==> config.mk <==
export PLATFORM = ihp-sg13g2
export DESIGN_NAME = bin2bcd_seq
export DESIGN_NICKNAME = d
export VERILOG_FILES = /design/src/rtl/bin2bcd_pkg.sv /design/src/rtl/bcd_digit_adj.sv /design/src/rtl/bin2bcd_seq.sv
export SDC_FILE = /design/constraint.sdc
export NUM_CORES = 1
export LEC_CHECK = 0
export BUFFER_PORTS_ARGS = -buffer_cell sg13g2_buf_2
export CAP_MARGIN = 20
export CORE_AREA = 18 18 113 154
export CTS_BUF_LIST = sg13g2_buf_2
export DETAILED_ROUTE_END_ITERATION = 8
export DIE_AREA = 0 0 131 172
export SLEW_MARGIN = 30
export SYNTH_ARGS = -nofsm -noshare
export SYNTH_HDL_FRONTEND = slang
export SYNTH_SLANG_ARGS = --single-unit
==> constraint.sdc <==
create_clock -name clk -period 1.5 [get_ports clk]
set_input_delay 0.225 -clock clk [delete_from_list [all_inputs] [get_ports clk]]
set_output_delay 0.225 -clock clk [all_outputs]
set_load 0.02 [all_outputs]
==> src/rtl/bin2bcd_pkg.sv <==
// Shared constants, FSM state type and the single-digit add-3 correction for bin2bcd_seq.
package bin2bcd_pkg;

    localparam int BCD_DIGITS     = 4;
    localparam int SCRATCH_DIGITS = 5;
    localparam logic [13:0] MAX_DEC = 14'd9999;

    typedef enum logic {
        IDLE  = 1'b0,
        SHIFT = 1'b1
    } state_t;

    // Pre-shift correction: digits 5..9 become 8..12 so the shift carries into the next digit.
    function automatic logic [3:0] digit_adj(input logic [3:0] digit);
        return (digit >= 4'd5) ? (digit + 4'd3) : digit;
    endfunction

endpackage

==> src/rtl/bcd_digit_adj.sv <==
// Combinational add-3-if->=5 correction for one BCD digit of the double-dabble scratch.
module bcd_digit_adj
    import bin2bcd_pkg::*;
(
    input  logic [3:0] i_digit,
    output logic [3:0] o_digit
);

    assign o_digit = digit_adj(i_digit);

endmodule

==> src/rtl/bin2bcd_seq.sv <==
// Sequential binary-to-BCD converter (double dabble, one shift per clock).
// Define BIN2BCD_SAT_EN to clamp values above 9999 to 9999 instead of dropping the 5th digit.
module bin2bcd_seq
    import bin2bcd_pkg::*;
#(
    parameter int IN_W = 14
) (
    input  logic                    clk,
    input  logic                    rst,
    input  logic                    start,
    input  logic [IN_W-1:0]         bin,
    output logic                    busy,
    output logic                    done,
    output logic [4*BCD_DIGITS-1:0] bcd,
    output logic                    ovf
);

    localparam int SCR_W = 4 * SCRATCH_DIGITS;
    localparam int CNT_W = 5;

    state_t                  r_state;
    state_t                  w_state_next;
    logic [IN_W-1:0]         r_bin_sr;
    logic [SCR_W-1:0]        r_scratch;
    logic [CNT_W-1:0]        r_cnt;
    logic                    r_ovf_next;
    logic                    r_done;
    logic                    r_ovf;
    logic [4*BCD_DIGITS-1:0] r_bcd;

    logic [SCR_W-1:0]        w_adj;
    logic [SCR_W-1:0]        w_shifted;
    logic [16:0]             w_bin_ext;
    logic                    w_ovf_in;
    logic [IN_W-1:0]         w_load;
    logic                    w_accept;
    logic                    w_last;
    logic                    w_unused_msb;

    generate
        for (genvar gi = 0; gi < SCRATCH_DIGITS; gi++) begin : g_adj
            bcd_digit_adj u_adj (
                .i_digit (r_scratch[4*gi +: 4]),
                .o_digit (w_adj[4*gi +: 4])
            );
        end
    endgenerate

    // Top scratch bit never holds data for inputs up to 65535, so it is shifted out unused.
    assign w_unused_msb = w_adj[SCR_W-1];
    assign w_shifted    = {w_adj[SCR_W-2:0], r_bin_sr[IN_W-1]};

    assign w_bin_ext = 17'(bin);
    assign w_ovf_in  = (w_bin_ext > 17'(MAX_DEC));
`ifdef BIN2BCD_SAT_EN
    assign w_load = w_ovf_in ? IN_W'(MAX_DEC) : bin;
`else
    assign w_load = bin;
`endif

    assign w_accept = (r_state == IDLE) && start;
    assign w_last   = (r_state == SHIFT) && (r_cnt == CNT_W'(1));

    always_ff @(posedge clk) begin
        if (rst) begin
            r_state <= IDLE;
        end else begin
            r_state <= w_state_next;
        end
    end

    always_comb begin
        w_state_next = r_state;
        case (r_state)
            IDLE:    if (start)  w_state_next = SHIFT;
            SHIFT:   if (w_last) w_state_next = IDLE;
            default: w_state_next = IDLE;
        endcase
    end

    always_ff @(posedge clk) begin
        if (rst) begin
            r_bin_sr   <= '0;
            r_scratch  <= '0;
            r_cnt      <= '0;
            r_ovf_next <= 1'b0;
            r_done     <= 1'b0;
            r_bcd      <= '0;
            r_ovf      <= 1'b0;
        end else begin
            r_done <= 1'b0;
            if (w_accept) begin
                r_bin_sr   <= w_load;
                r_scratch  <= '0;
                r_cnt      <= CNT_W'(IN_W);
                r_ovf_next <= w_ovf_in;
            end else if (r_state == SHIFT) begin
                r_scratch <= w_shifted;
                r_bin_sr  <= {r_bin_sr[IN_W-2:0], 1'b0};
                r_cnt     <= r_cnt - CNT_W'(1);
                if (w_last) begin
                    // Result and flag land together so the display never sees a partial value.
                    r_bcd  <= w_shifted[4*BCD_DIGITS-1:0];
                    r_ovf  <= r_ovf_next;
                    r_done <= 1'b1;
                end
            end
        end
    end

    assign busy = (r_state == SHIFT);
    assign done = r_done;
    assign bcd  = r_bcd;
    assign ovf  = r_ovf;

endmodule

[After elaboration in Yosys (flattened, before gate mapping)]
Index checks and enable logic that the tools add are counted.
Storage, ports and cells
  register bits after elaboration: 59
  latch bits: 0
  bits in writable memories: 0
  bits in read-only memories: 0
  input port bits: 17
  output and inout bits: 19
  logic and storage cells: 43
  memories kept: 0
Operators by class
  add/subtract/negate cells: 6
  $mul: 0
  div/mod/pow operators: 0
  order comparisons: 6
  equality and inequality tests: 1
  shift operators: 0
  muxes and demuxes: 13
  bitwise operators: 2
  reduce and logical (&&, ||, !) cells: 6
Operators with widths (number)
  14-bit 2-to-1 mux: 2
  4-bit 2-to-1 mux: 6
  4-bit by 3-bit >= comparator with 1-bit output, second input constant: 5
  4-bit by 2-bit adder with 4-bit output, second input constant: 4
  14-bit > comparator, second input constant: 1
  5-bit by 1-bit equality test with 1-bit output, second input constant: 1
  5-bit by 1-bit subtractor with 5-bit output, second input constant: 1
  3-bit by 2-bit adder with 3-bit output, second input constant: 1
  1-bit 2-to-1 mux: 3
  3-bit 2-to-1 mux: 1
  3-bit AND reduction: 1
  3-bit OR reduction: 1
  1-bit logical AND: 2
  1-bit inverter: 2
  1-bit case mux with 2 select lines: 1
  2-bit nonzero test: 1
  2-bit OR reduction: 1

[Depth between registers and ports, before layout]
Gate-level depths: netlist of the first run.
  depth in word-level cells: 4
  gate-level depth with buffers: 6
  gate-level depth less buffers: 4

[Hierarchy]
From an unflattened synthesis of the first run, not the netlist that was laid out.
Second synthesis, totals
  cells, all modules: 322
  area, all modules: 5532.0 um^2
Modules (own cells, without submodules)
  bin2bcd_seq: instances 1, cells an instance 270, area an instance 4958.8 um^2, sequential area each 2694.4 um^2
  bcd_digit_adj: instances 4, cells an instance 13, area an instance 143.3 um^2, sequential area each 0.0 um^2

[Worst setup path before layout of the first run]
Ideal clock, no wire load.
  kind: register -> register
  start: register r_state, in the netlist busy
  end: register r_bcd[12], in the netlist bcd[12]
  library setup time: 122 ps
  arrival: 774 ps
  required time: 1378 ps
  path slack: 605 ps
  cell stages (with the launch flop): 7
  clock period less this slack: 895 ps
  cell sequence: dfrbpq_1 buf_8 and4_1 buf_8 buf_16 o21ai_1 a21oi_2
On the way
  cells in the longest elaborated chain, start to end: 4
  elaborated cells between the ends (all ways): 5
  classes of those cells: bitwise: 2; reduce/logical: 3
RTL lines
  start, declared: line bin2bcd_seq.sv:21  | state_t r_state;
  start signal, assigned: line bin2bcd_seq.sv:68  | r_state <= w_state_next;
  1-bit inverter (no line)
  1-bit logical AND: line bin2bcd_seq.sv:61  | assign w_accept = (r_state == IDLE) && start;
  1-bit inverter (no line)
  3-bit AND reduction (no line) (*)
  end signal, assigned: line bin2bcd_seq.sv:103  | r_bcd <= w_shifted[4*BCD_DIGITS-1:0];
  end, declared: line bin2bcd_seq.sv:29  | logic [4*BCD_DIGITS-1:0] r_bcd;
Mark *: on every way between the ends. The rest lies on a longest branch, timed or not.
A chain may end at the register's enable or synchronous reset.

[Final worst setup path of the first run]
  start: register r_state, in the netlist busy
  end: output busy
RTL lines
  end, declared: line bin2bcd_seq.sv:12  | output logic busy,
No word-level cell between the ends.

==> summary.txt, run 1 <==
Clocking
  – Num Clock Sinks: 55
  – CTS tree: done
  – Post-CTS Hold Buffers: 0
  – Post-CTS Repair Setup Buffers: 0
  – Worst-Skew Late Latency: approximately 0.28 ns
  – Gates resized, CTS repair: 0
  – Clock transition at the registers of the reported paths: 0.07 ns
  – Clock buffer depth: 2
  – H-tree depth: 3
  – CTS Root Cell: buf_2
  – CTS Buf Count: 9

Floorplanning
  – Row count: 35
  – Die W: 131 um
  – Vertical die dimension: ~170 um
  – Tapcells: 0
  – Die area: ~23,000 um^2
  – Core box area: about 13,000 um^2
  – Starting Density: 0.415
  – I/O pin total: 36

Synthesis
  – Seq cells post-synth: 55
  – Top post-synthesis cells by area: dfrbpq_1 52%, mux2_1 6.6%, a21oi_1 5.6%
  – Avg Inst Size Synth: 17.2 um^2
  – Syn. warnings: 1
  – Cell count after synthesis: 302
  – Post-synthesis sequential area ratio: 0.519
  – Synth top area share: 0.519
  – Post-synth top area cell: dfrbpq_1
  – Post-synthesis instance area: 5190 um^2
  – Number of distinct library cells after synthesis: 31

Placed design
  – Port bufs: 35
  – Post-DP HPWL: 6590 um
  – Placer Congestion: 0.475

Drt
  – Routed via count: 2,208
  – Routed vias/inst: 5.43
  – Detailed Route Iter0 Violations: roughly 130
  – DRT antenna net count: 0
  – Drt wl/cell: roughly 21 um
  – Drt pass-1 iters: 4
  – Final wirelength: 8510 um
  – # DRC: 0

GRT
  – Grt ovf: 0
  – Initial antenna violation count: 0
  – Vias in the first global route: 2,267
  – Pin count of the biggest net entering global routing: 9
  – Total routing usage reported by global routing: 0.0552
  – First-pass GRT wire length: 14,000 um

Timing
  – Setup TNS: 0 ns
  – RSZ-0062 raised after global routing: false
  – Slew Limit Fails: 0
  – Setup violations, final: 0
  – Hold Vio Cnt, Final: 0
  – Least-Margin Pin Slew: 0.289 ns
  – Fmax: 804 MHz
  – Hold WS: 0.113 ns
  – Fin crit share: 0.830
  – Max-fanout violation count: 0
  – Final setup skew: 0.0190 ns
  – Tmin final: 1.24 ns
  – Slew margin rel.: 0.885

Hold path
  – Hold WC Path Type: input port to flip-flop

Critical path
  – WP data required: 1.27 ns
  – Flop2flop setup slack: 0.35 ns
  – Slowest-stage cell, CP: dfrbpq_1
  – Critical Setup Path Class: flip-flop to primary output
  – Crit-path max cell delay: approximately 0.24 ns
  – CP dominant cell by count: buf_1
  – Crit path cell chain: buf_1 > buf_1 > buf_2
  – Worst-path fanout max: 8
  – Crit end category: primary output
  – Worst EP arrival: 1.02 ns
  – Crit start category: flip-flop

Finish
  – Footprint of the multi-input gates: approximately 2200 um^2
  – Nets: 425
  – Share of post-route cells with drive strength above 1: 0.157
  – Fillers: 777
  – Storage cell area: 2690 um^2
  – Diode count: 0
  – Area Growth Syn to Fin: 14.1%

Outcome
  – Status: completed

Job
  – Max-cap violation count: 0

Power
  – P_leak: 427 nW
  – Pwr dens: 460 nW/um^2
  – VDD IR max: between 0.005 and 0.006 V
kinds of logic after synthesis:
| family | count (synthesis) | share of synthesized area |
|---|---|---|
| AOI/OAI and AO/OA | 73 | 0.142 |
| muxes | 19 | 0.0665 |
| buffers and inverters | 27 | 0.0577 |
| other | 1 | 0.00140 |
| xor gates and xnor gates | 6 | 0.0168 |
| DFF | 55 | 0.519 |
| and+or+nand+nor | 121 | 0.196 |
layout by cell type, fill, tap and decap left out, types with 12 or more instances in the layout:
| cell type | instances |
|---|---|
| dfrbpq_1 | 55 |
| tiehi | 55 |
| buf_2 | 46 |
| nand2_1 | 37 |
| nor2_1 | 33 |
| a21oi_1 | 32 |
| o21ai_1 | 24 |
| buf_1 | 23 |
| mux2_1 | 19 |
| nor2b_1 | 12 |
routing by layer:
| layer | vias to the layer above | GRT usage | wire (um) | part of all wire |
|---|---|---|---|---|
| Metal5 | - | 0 | 0 | 0 |
| Metal3 | 21 | 0.0746 | 3310 | 0.39 |
| Metal2 | 964 | 0.159 | 5080 | 0.60 |
| Metal1 | 1223 | - | - | - |
| Metal4 | 0 | 0 | 114 | 0.013 |
path summary, 6_finish.rpt:
path,startpoint,endpoint,depth (start not counted)
setup / recovery,busy,busy,3
hold / removal,rst,bcd[13],2
setup reg to reg,r_cnt[3],bcd[8],6
hold reg to reg,bcd[0],bcd[0],2
worst max-delay path, delay by kind of cell, from the launching register on:
family / cells / cell delay, ns
buffers and inverters: 3 / 0.52
DFF: 1 / 0.24
Yosys cell counts, drive strengths merged:
cell type	n
a221oi	4
and2	6
a21o	5
nor4	1
nand3	6
o21ai	24
a21oi	38
and4	1
nand4	2
xnor2	3
mux2	19
xor2	3
tiehi	1
and3	1
buf	19
a22oi	2
nand2	42
nor2	37
nor2b	12
inv	8
nor3	13
dfrbpq	55
area by class of cell:
type / instances / share of cell area
clock buffer: 9 / 0.0138
clock inverter: 1 / 0.000920
inverter: 8 / 0.00828
multi-input combinational: 219 / 0.369
sequential: 55 / 0.455
tie: 55 / 0.0674
timing repair buffer: 60 / 0.0849
where the power goes:
group / total (mW) / switching, mW / internal (mW)
Combinational: 0.233 / 0.135 / 0.0974
Clock: 0.425 / 0.303 / 0.122
Sequential: 2.06 / 0.0328 / 2.03
Total: 2.72 / 0.471 / 2.25
stage by stage:
step / power (mW) / instance area, um^2 / std cells / worst slack (ns) / utilization
after floorplan: 2.28 / 5580 / 356 / 0.605 / -
after global placement: 2.34 / 5830 / 397 / 0.392 / 0.466
after detailed placement: 2.34 / 5830 / 397 / 0.377 / 0.466
after CTS: 2.75 / 5920 / 407 / 0.214 / 0.473
after global routing: 2.82 / 5920 / 407 / 0.103 / 0.473
final: 2.72 / 5920 / 407 / 0.256 / 0.473
sequential cells by signal, summed over array words and instances, names as in the netlist:
register,count
bcd,16
ovf,1
busy,1
r_scratch,16
r_bin_sr,14
done,1
r_cnt,5
r_ovf_next,1
(Power assumes the default switching activity.)
==> inputs of run 2 (changes only) <==
==> constraint.sdc (replaced) <==
create_clock -name clk -period 1.1 [get_ports clk]
set_input_delay 0.165 -clock clk [delete_from_list [all_inputs] [get_ports clk]]
set_output_delay 0.165 -clock clk [all_outputs]
set_load 0.02 [all_outputs]
==> run 2 against run 1 <==
Clock-buffer cell count is the same. Total power grew 37%. Clock skew shrank 0.011 ns. Via count shrank 1.2%.
==> summary.txt, run 2 (same netlist as run 1, synthesis figures left out) <==
Critical path
  – Slowest-stage cell, CP: dfrbpq_1 (unchanged)
  – Worst r2r path cells: 6 (unchanged)
  – Crit-path max cell delay: 0.22 ns (was 0.24 ns)
  – Flop2flop setup slack: 0.1 ns (was 0.35 ns)
  – Cell count along the critical path: 6 (was 3)
  – Worst-path fanout max: 8 (unchanged)
  – Critical Setup Path Class: flip-flop to flip-flop (was flip-flop to primary output)
  – CP bufs+invs: 2 (was 3)
  – Delay-heaviest family, CP: simple AND/OR/NAND/NOR gates (was buffers and inverters)
  – Critical Path End: bcd[12] (was busy)
  – Crit start category: flip-flop (unchanged)
  – Crit end category: flip-flop (was primary output)
  – Setup crit start: r_cnt[3] (was busy)
  – Crit path cell chain: nor2_2 > and4_1 > buf_8 > buf_1 > o21ai_1 > a21oi_2 (was buf_1 > buf_1 > buf_2)
  – WP data required: 1.25 ns (was 1.27 ns)
  – Worst EP arrival: 1.15 ns (was 1.02 ns)
  – Worst R2R End: bcd[12] (was bcd[8])
  – RR Startpoint: r_cnt[3] (unchanged)

Timing
  – Final setup skew: 0.00819 ns (was 0.0190 ns)
  – Max-fanout violation count: 0 (unchanged)
  – Hold Vio Cnt, Final: 0 (unchanged)
  – Slew Limit Fails: 0 (unchanged)
  – Slew margin rel.: 0.909 (was 0.885)
  – Tmin final: around 1 ns
  – Setup TNS: 0 ns (unchanged)
  – Setup violations, final: 0 (unchanged)
  – Least-Margin Pin Slew: 0.228 ns (was 0.289 ns)
  – Fmax: 999 MHz
  – Fin crit share: 0.910
  – RSZ-0062 raised after global routing: false (unchanged)

Clocking
  – Post-CTS Repair Setup Buffers: 0 (unchanged)
  – Clock buffer depth: 2 (unchanged)
  – CTS tree: done (unchanged)
  – CTS Root Cell: buf_2 (unchanged)
  – Num Clock Sinks: 55 (unchanged)
  – CTS Buf Count: 9 (unchanged)
  – H-tree depth: 3 (unchanged)
  – Worst-Skew Late Latency: 0.27 ns (was 0.28 ns)
  – Clock transition at the registers of the reported paths: 0.08 ns (was 0.07 ns)
  – Post-CTS Hold Buffers: 0 (unchanged)

Drt
  – Metal3 wire length: 3180 um (was 3310 um)
  – Detailed Route Iter0 Violations: 126 (unchanged)
  – Drt pass-1 iters: 4 (unchanged)
  – Drt wl/cell: 20.3 um (was 20.9 um)
  – Routed vias/inst: 5.32 (was 5.43)
  – Final wirelength: 8330 um (was 8510 um)
  – DRT antenna net count: 0 (unchanged)
  – Routed via count: 2,181 (was 2,208)
  – Metal4 WL: 107 um (was 114 um)
  – WL Metal2: 5040 um (was 5080 um)
  – # DRC: 0 (unchanged)

Finish
  – Final Instance Area: 6010 um^2 (was 5920 um^2)
  – Fillers: 771 (was 777)
  – Commonest non-fill, non-tap cell in the layout: tiehi
  – Most frequent cells in the layout: 55 x tiehi, 54 x dfrbpq_1, 50 x buf_2, 37 x nand2_1, 33 x nor2_1 (was 55 x dfrbpq_1, 55 x tiehi, 46 x buf_2, 37 x nand2_1, 33 x nor2_1)
  – Diode count: 0 (unchanged)
  – Footprint of the multi-input gates: 2190 um^2 (unchanged)
  – Fin util: 0.480 (was 0.473)
  – Storage cell area: 2700 um^2 (was 2690 um^2)
  – Share of post-route cells with drive strength above 1: 0.178 (was 0.157)
  – Post-route insts no fill: 410 (was 407)
  – Nets: 428 (was 425)
  – Area Growth Syn to Fin: 15.8% (was 14.1%)

Power
  – Gate power share: 0.089 (was 0.085)
  – Share of total power in sequential cells: 0.758 (about the same)
  – Cell Int Power: 3.09 mW (was 2.25 mW)
  – Clk pwr share: 0.153 (was 0.156)
  – Sw frac: 0.170 (was 0.173)
  – Power, Total: 3.72 mW (was 2.72 mW)
  – P_leak: 425 nW (was 427 nW)
  – VDD IR max: 0.00527 V (was 0.00508 V)
  – Pwr dens: 619 nW/um^2 (was 460 nW/um^2)
  – Switching power total: 0.633 mW (was 0.471 mW)

Placed design
  – Placed cell area: 5890 um^2 (was 5830 um^2)
  – Placer Congestion: 0.465 (was 0.475)
  – Post-DP HPWL: 6500 um (was 6590 um)
  – Port bufs: 35 (unchanged)
  – Post-placement cell count: 400 (was 397)

Floorplanning
  – Row count: 35 (unchanged)
  – Die area: 22,500 um^2 (unchanged)
  – Core box area: 12,500 um^2 (unchanged)
  – Starting Density: 0.415 (unchanged)
  – I/O pin total: 36 (unchanged)
  – Tapcells: 0 (unchanged)
  – Vertical die dimension: 172 um (unchanged)
  – Die W: 131 um (unchanged)

Outcome
  – Status: completed (unchanged)

Hold path
  – Hold WC Path Type: input port to flip-flop (unchanged)

GRT
  – Total routing usage reported by global routing: 0.0537 (was 0.0552)
  – First-pass GRT wire length: 13,500 um (was 14,000 um)
  – Grt ovf: 0 (unchanged)
  – Initial antenna violation count: 0 (unchanged)
  – Pin count of the biggest net entering global routing: 9 (unchanged)
  – Vias in the first global route: 2,189 (was 2,267)

Job
  – Max-cap violation count: 0 (unchanged)
## run 2: worst min-delay path by stage
stage	startpoint	to	slack (ns)	cells past startpoint
after detailed placement	r_bin_sr[8]	r_bin_sr[9]	0.29	2
after global routing	bin[13]	r_ovf_next	0.03	3
after floorplan	bin[13]	r_ovf_next	0.27	2
final	bin[13]	r_ovf_next	0.07	3
after global placement	r_bin_sr[6]	r_bin_sr[7]	0.29	2
after CTS	bin[13]	r_ovf_next	0.05	3
## run 2: worst register-to-register path: stages (launching register included)
cell and delay (ns):
dfrbpq_1 0.22, nor2_2 0.09, and4_1 0.22, buf_8 0.11, buf_1 0.11, o21ai_1 0.08
a21oi_2 0.06
## run 2: power by group through the flow
stage	Sequential, mW	Clock, mW	Combinational (mW)
3_3_place_gp	2.87	0	0.318
2_1_floorplan	2.87	0	0.240
5_1_grt	2.81	0.676	0.374
4_1_cts	2.81	0.606	0.326
3_5_place_dp	2.88	0	0.323
6_report	2.82	0.569	0.331
## run 2: what timing repair did
action / CTS / global route
gates resized for setup: 1 / 5
hold endpoints to repair: 0 / 0
setup endpoints to repair: 1 / 2
pin swaps: 0 / 0
## run 2: layout make-up
| cell class | instances | area share |
|---|---|---|
| timing repair buffer | 63 | 0.0979 |
| inverter | 8 | 0.00816 |
| sequential | 55 | 0.449 |
| clock buffer | 9 | 0.0136 |
| tie | 55 | 0.0665 |
| multi-input combinational | 219 | 0.364 |
| clock inverter | 1 | 0.000906 |
## run 2: metrics by stage
stage                     setup slack [ns]  hold slack (ns)
after CTS                        0.0000603           0.0529
after global placement               0.141            0.287
final                               0.0992           0.0731
after floorplan                      0.205            0.270
after global routing                0.0197           0.0338
after detailed placement             0.112            0.291
## run 2: per-layer routing
layer / GRT usage / part of all wire
Metal2: 0.154 / 0.61
Metal3: 0.0733 / 0.38
Metal4: 0 / 0.013
Metal5: 0 / 0
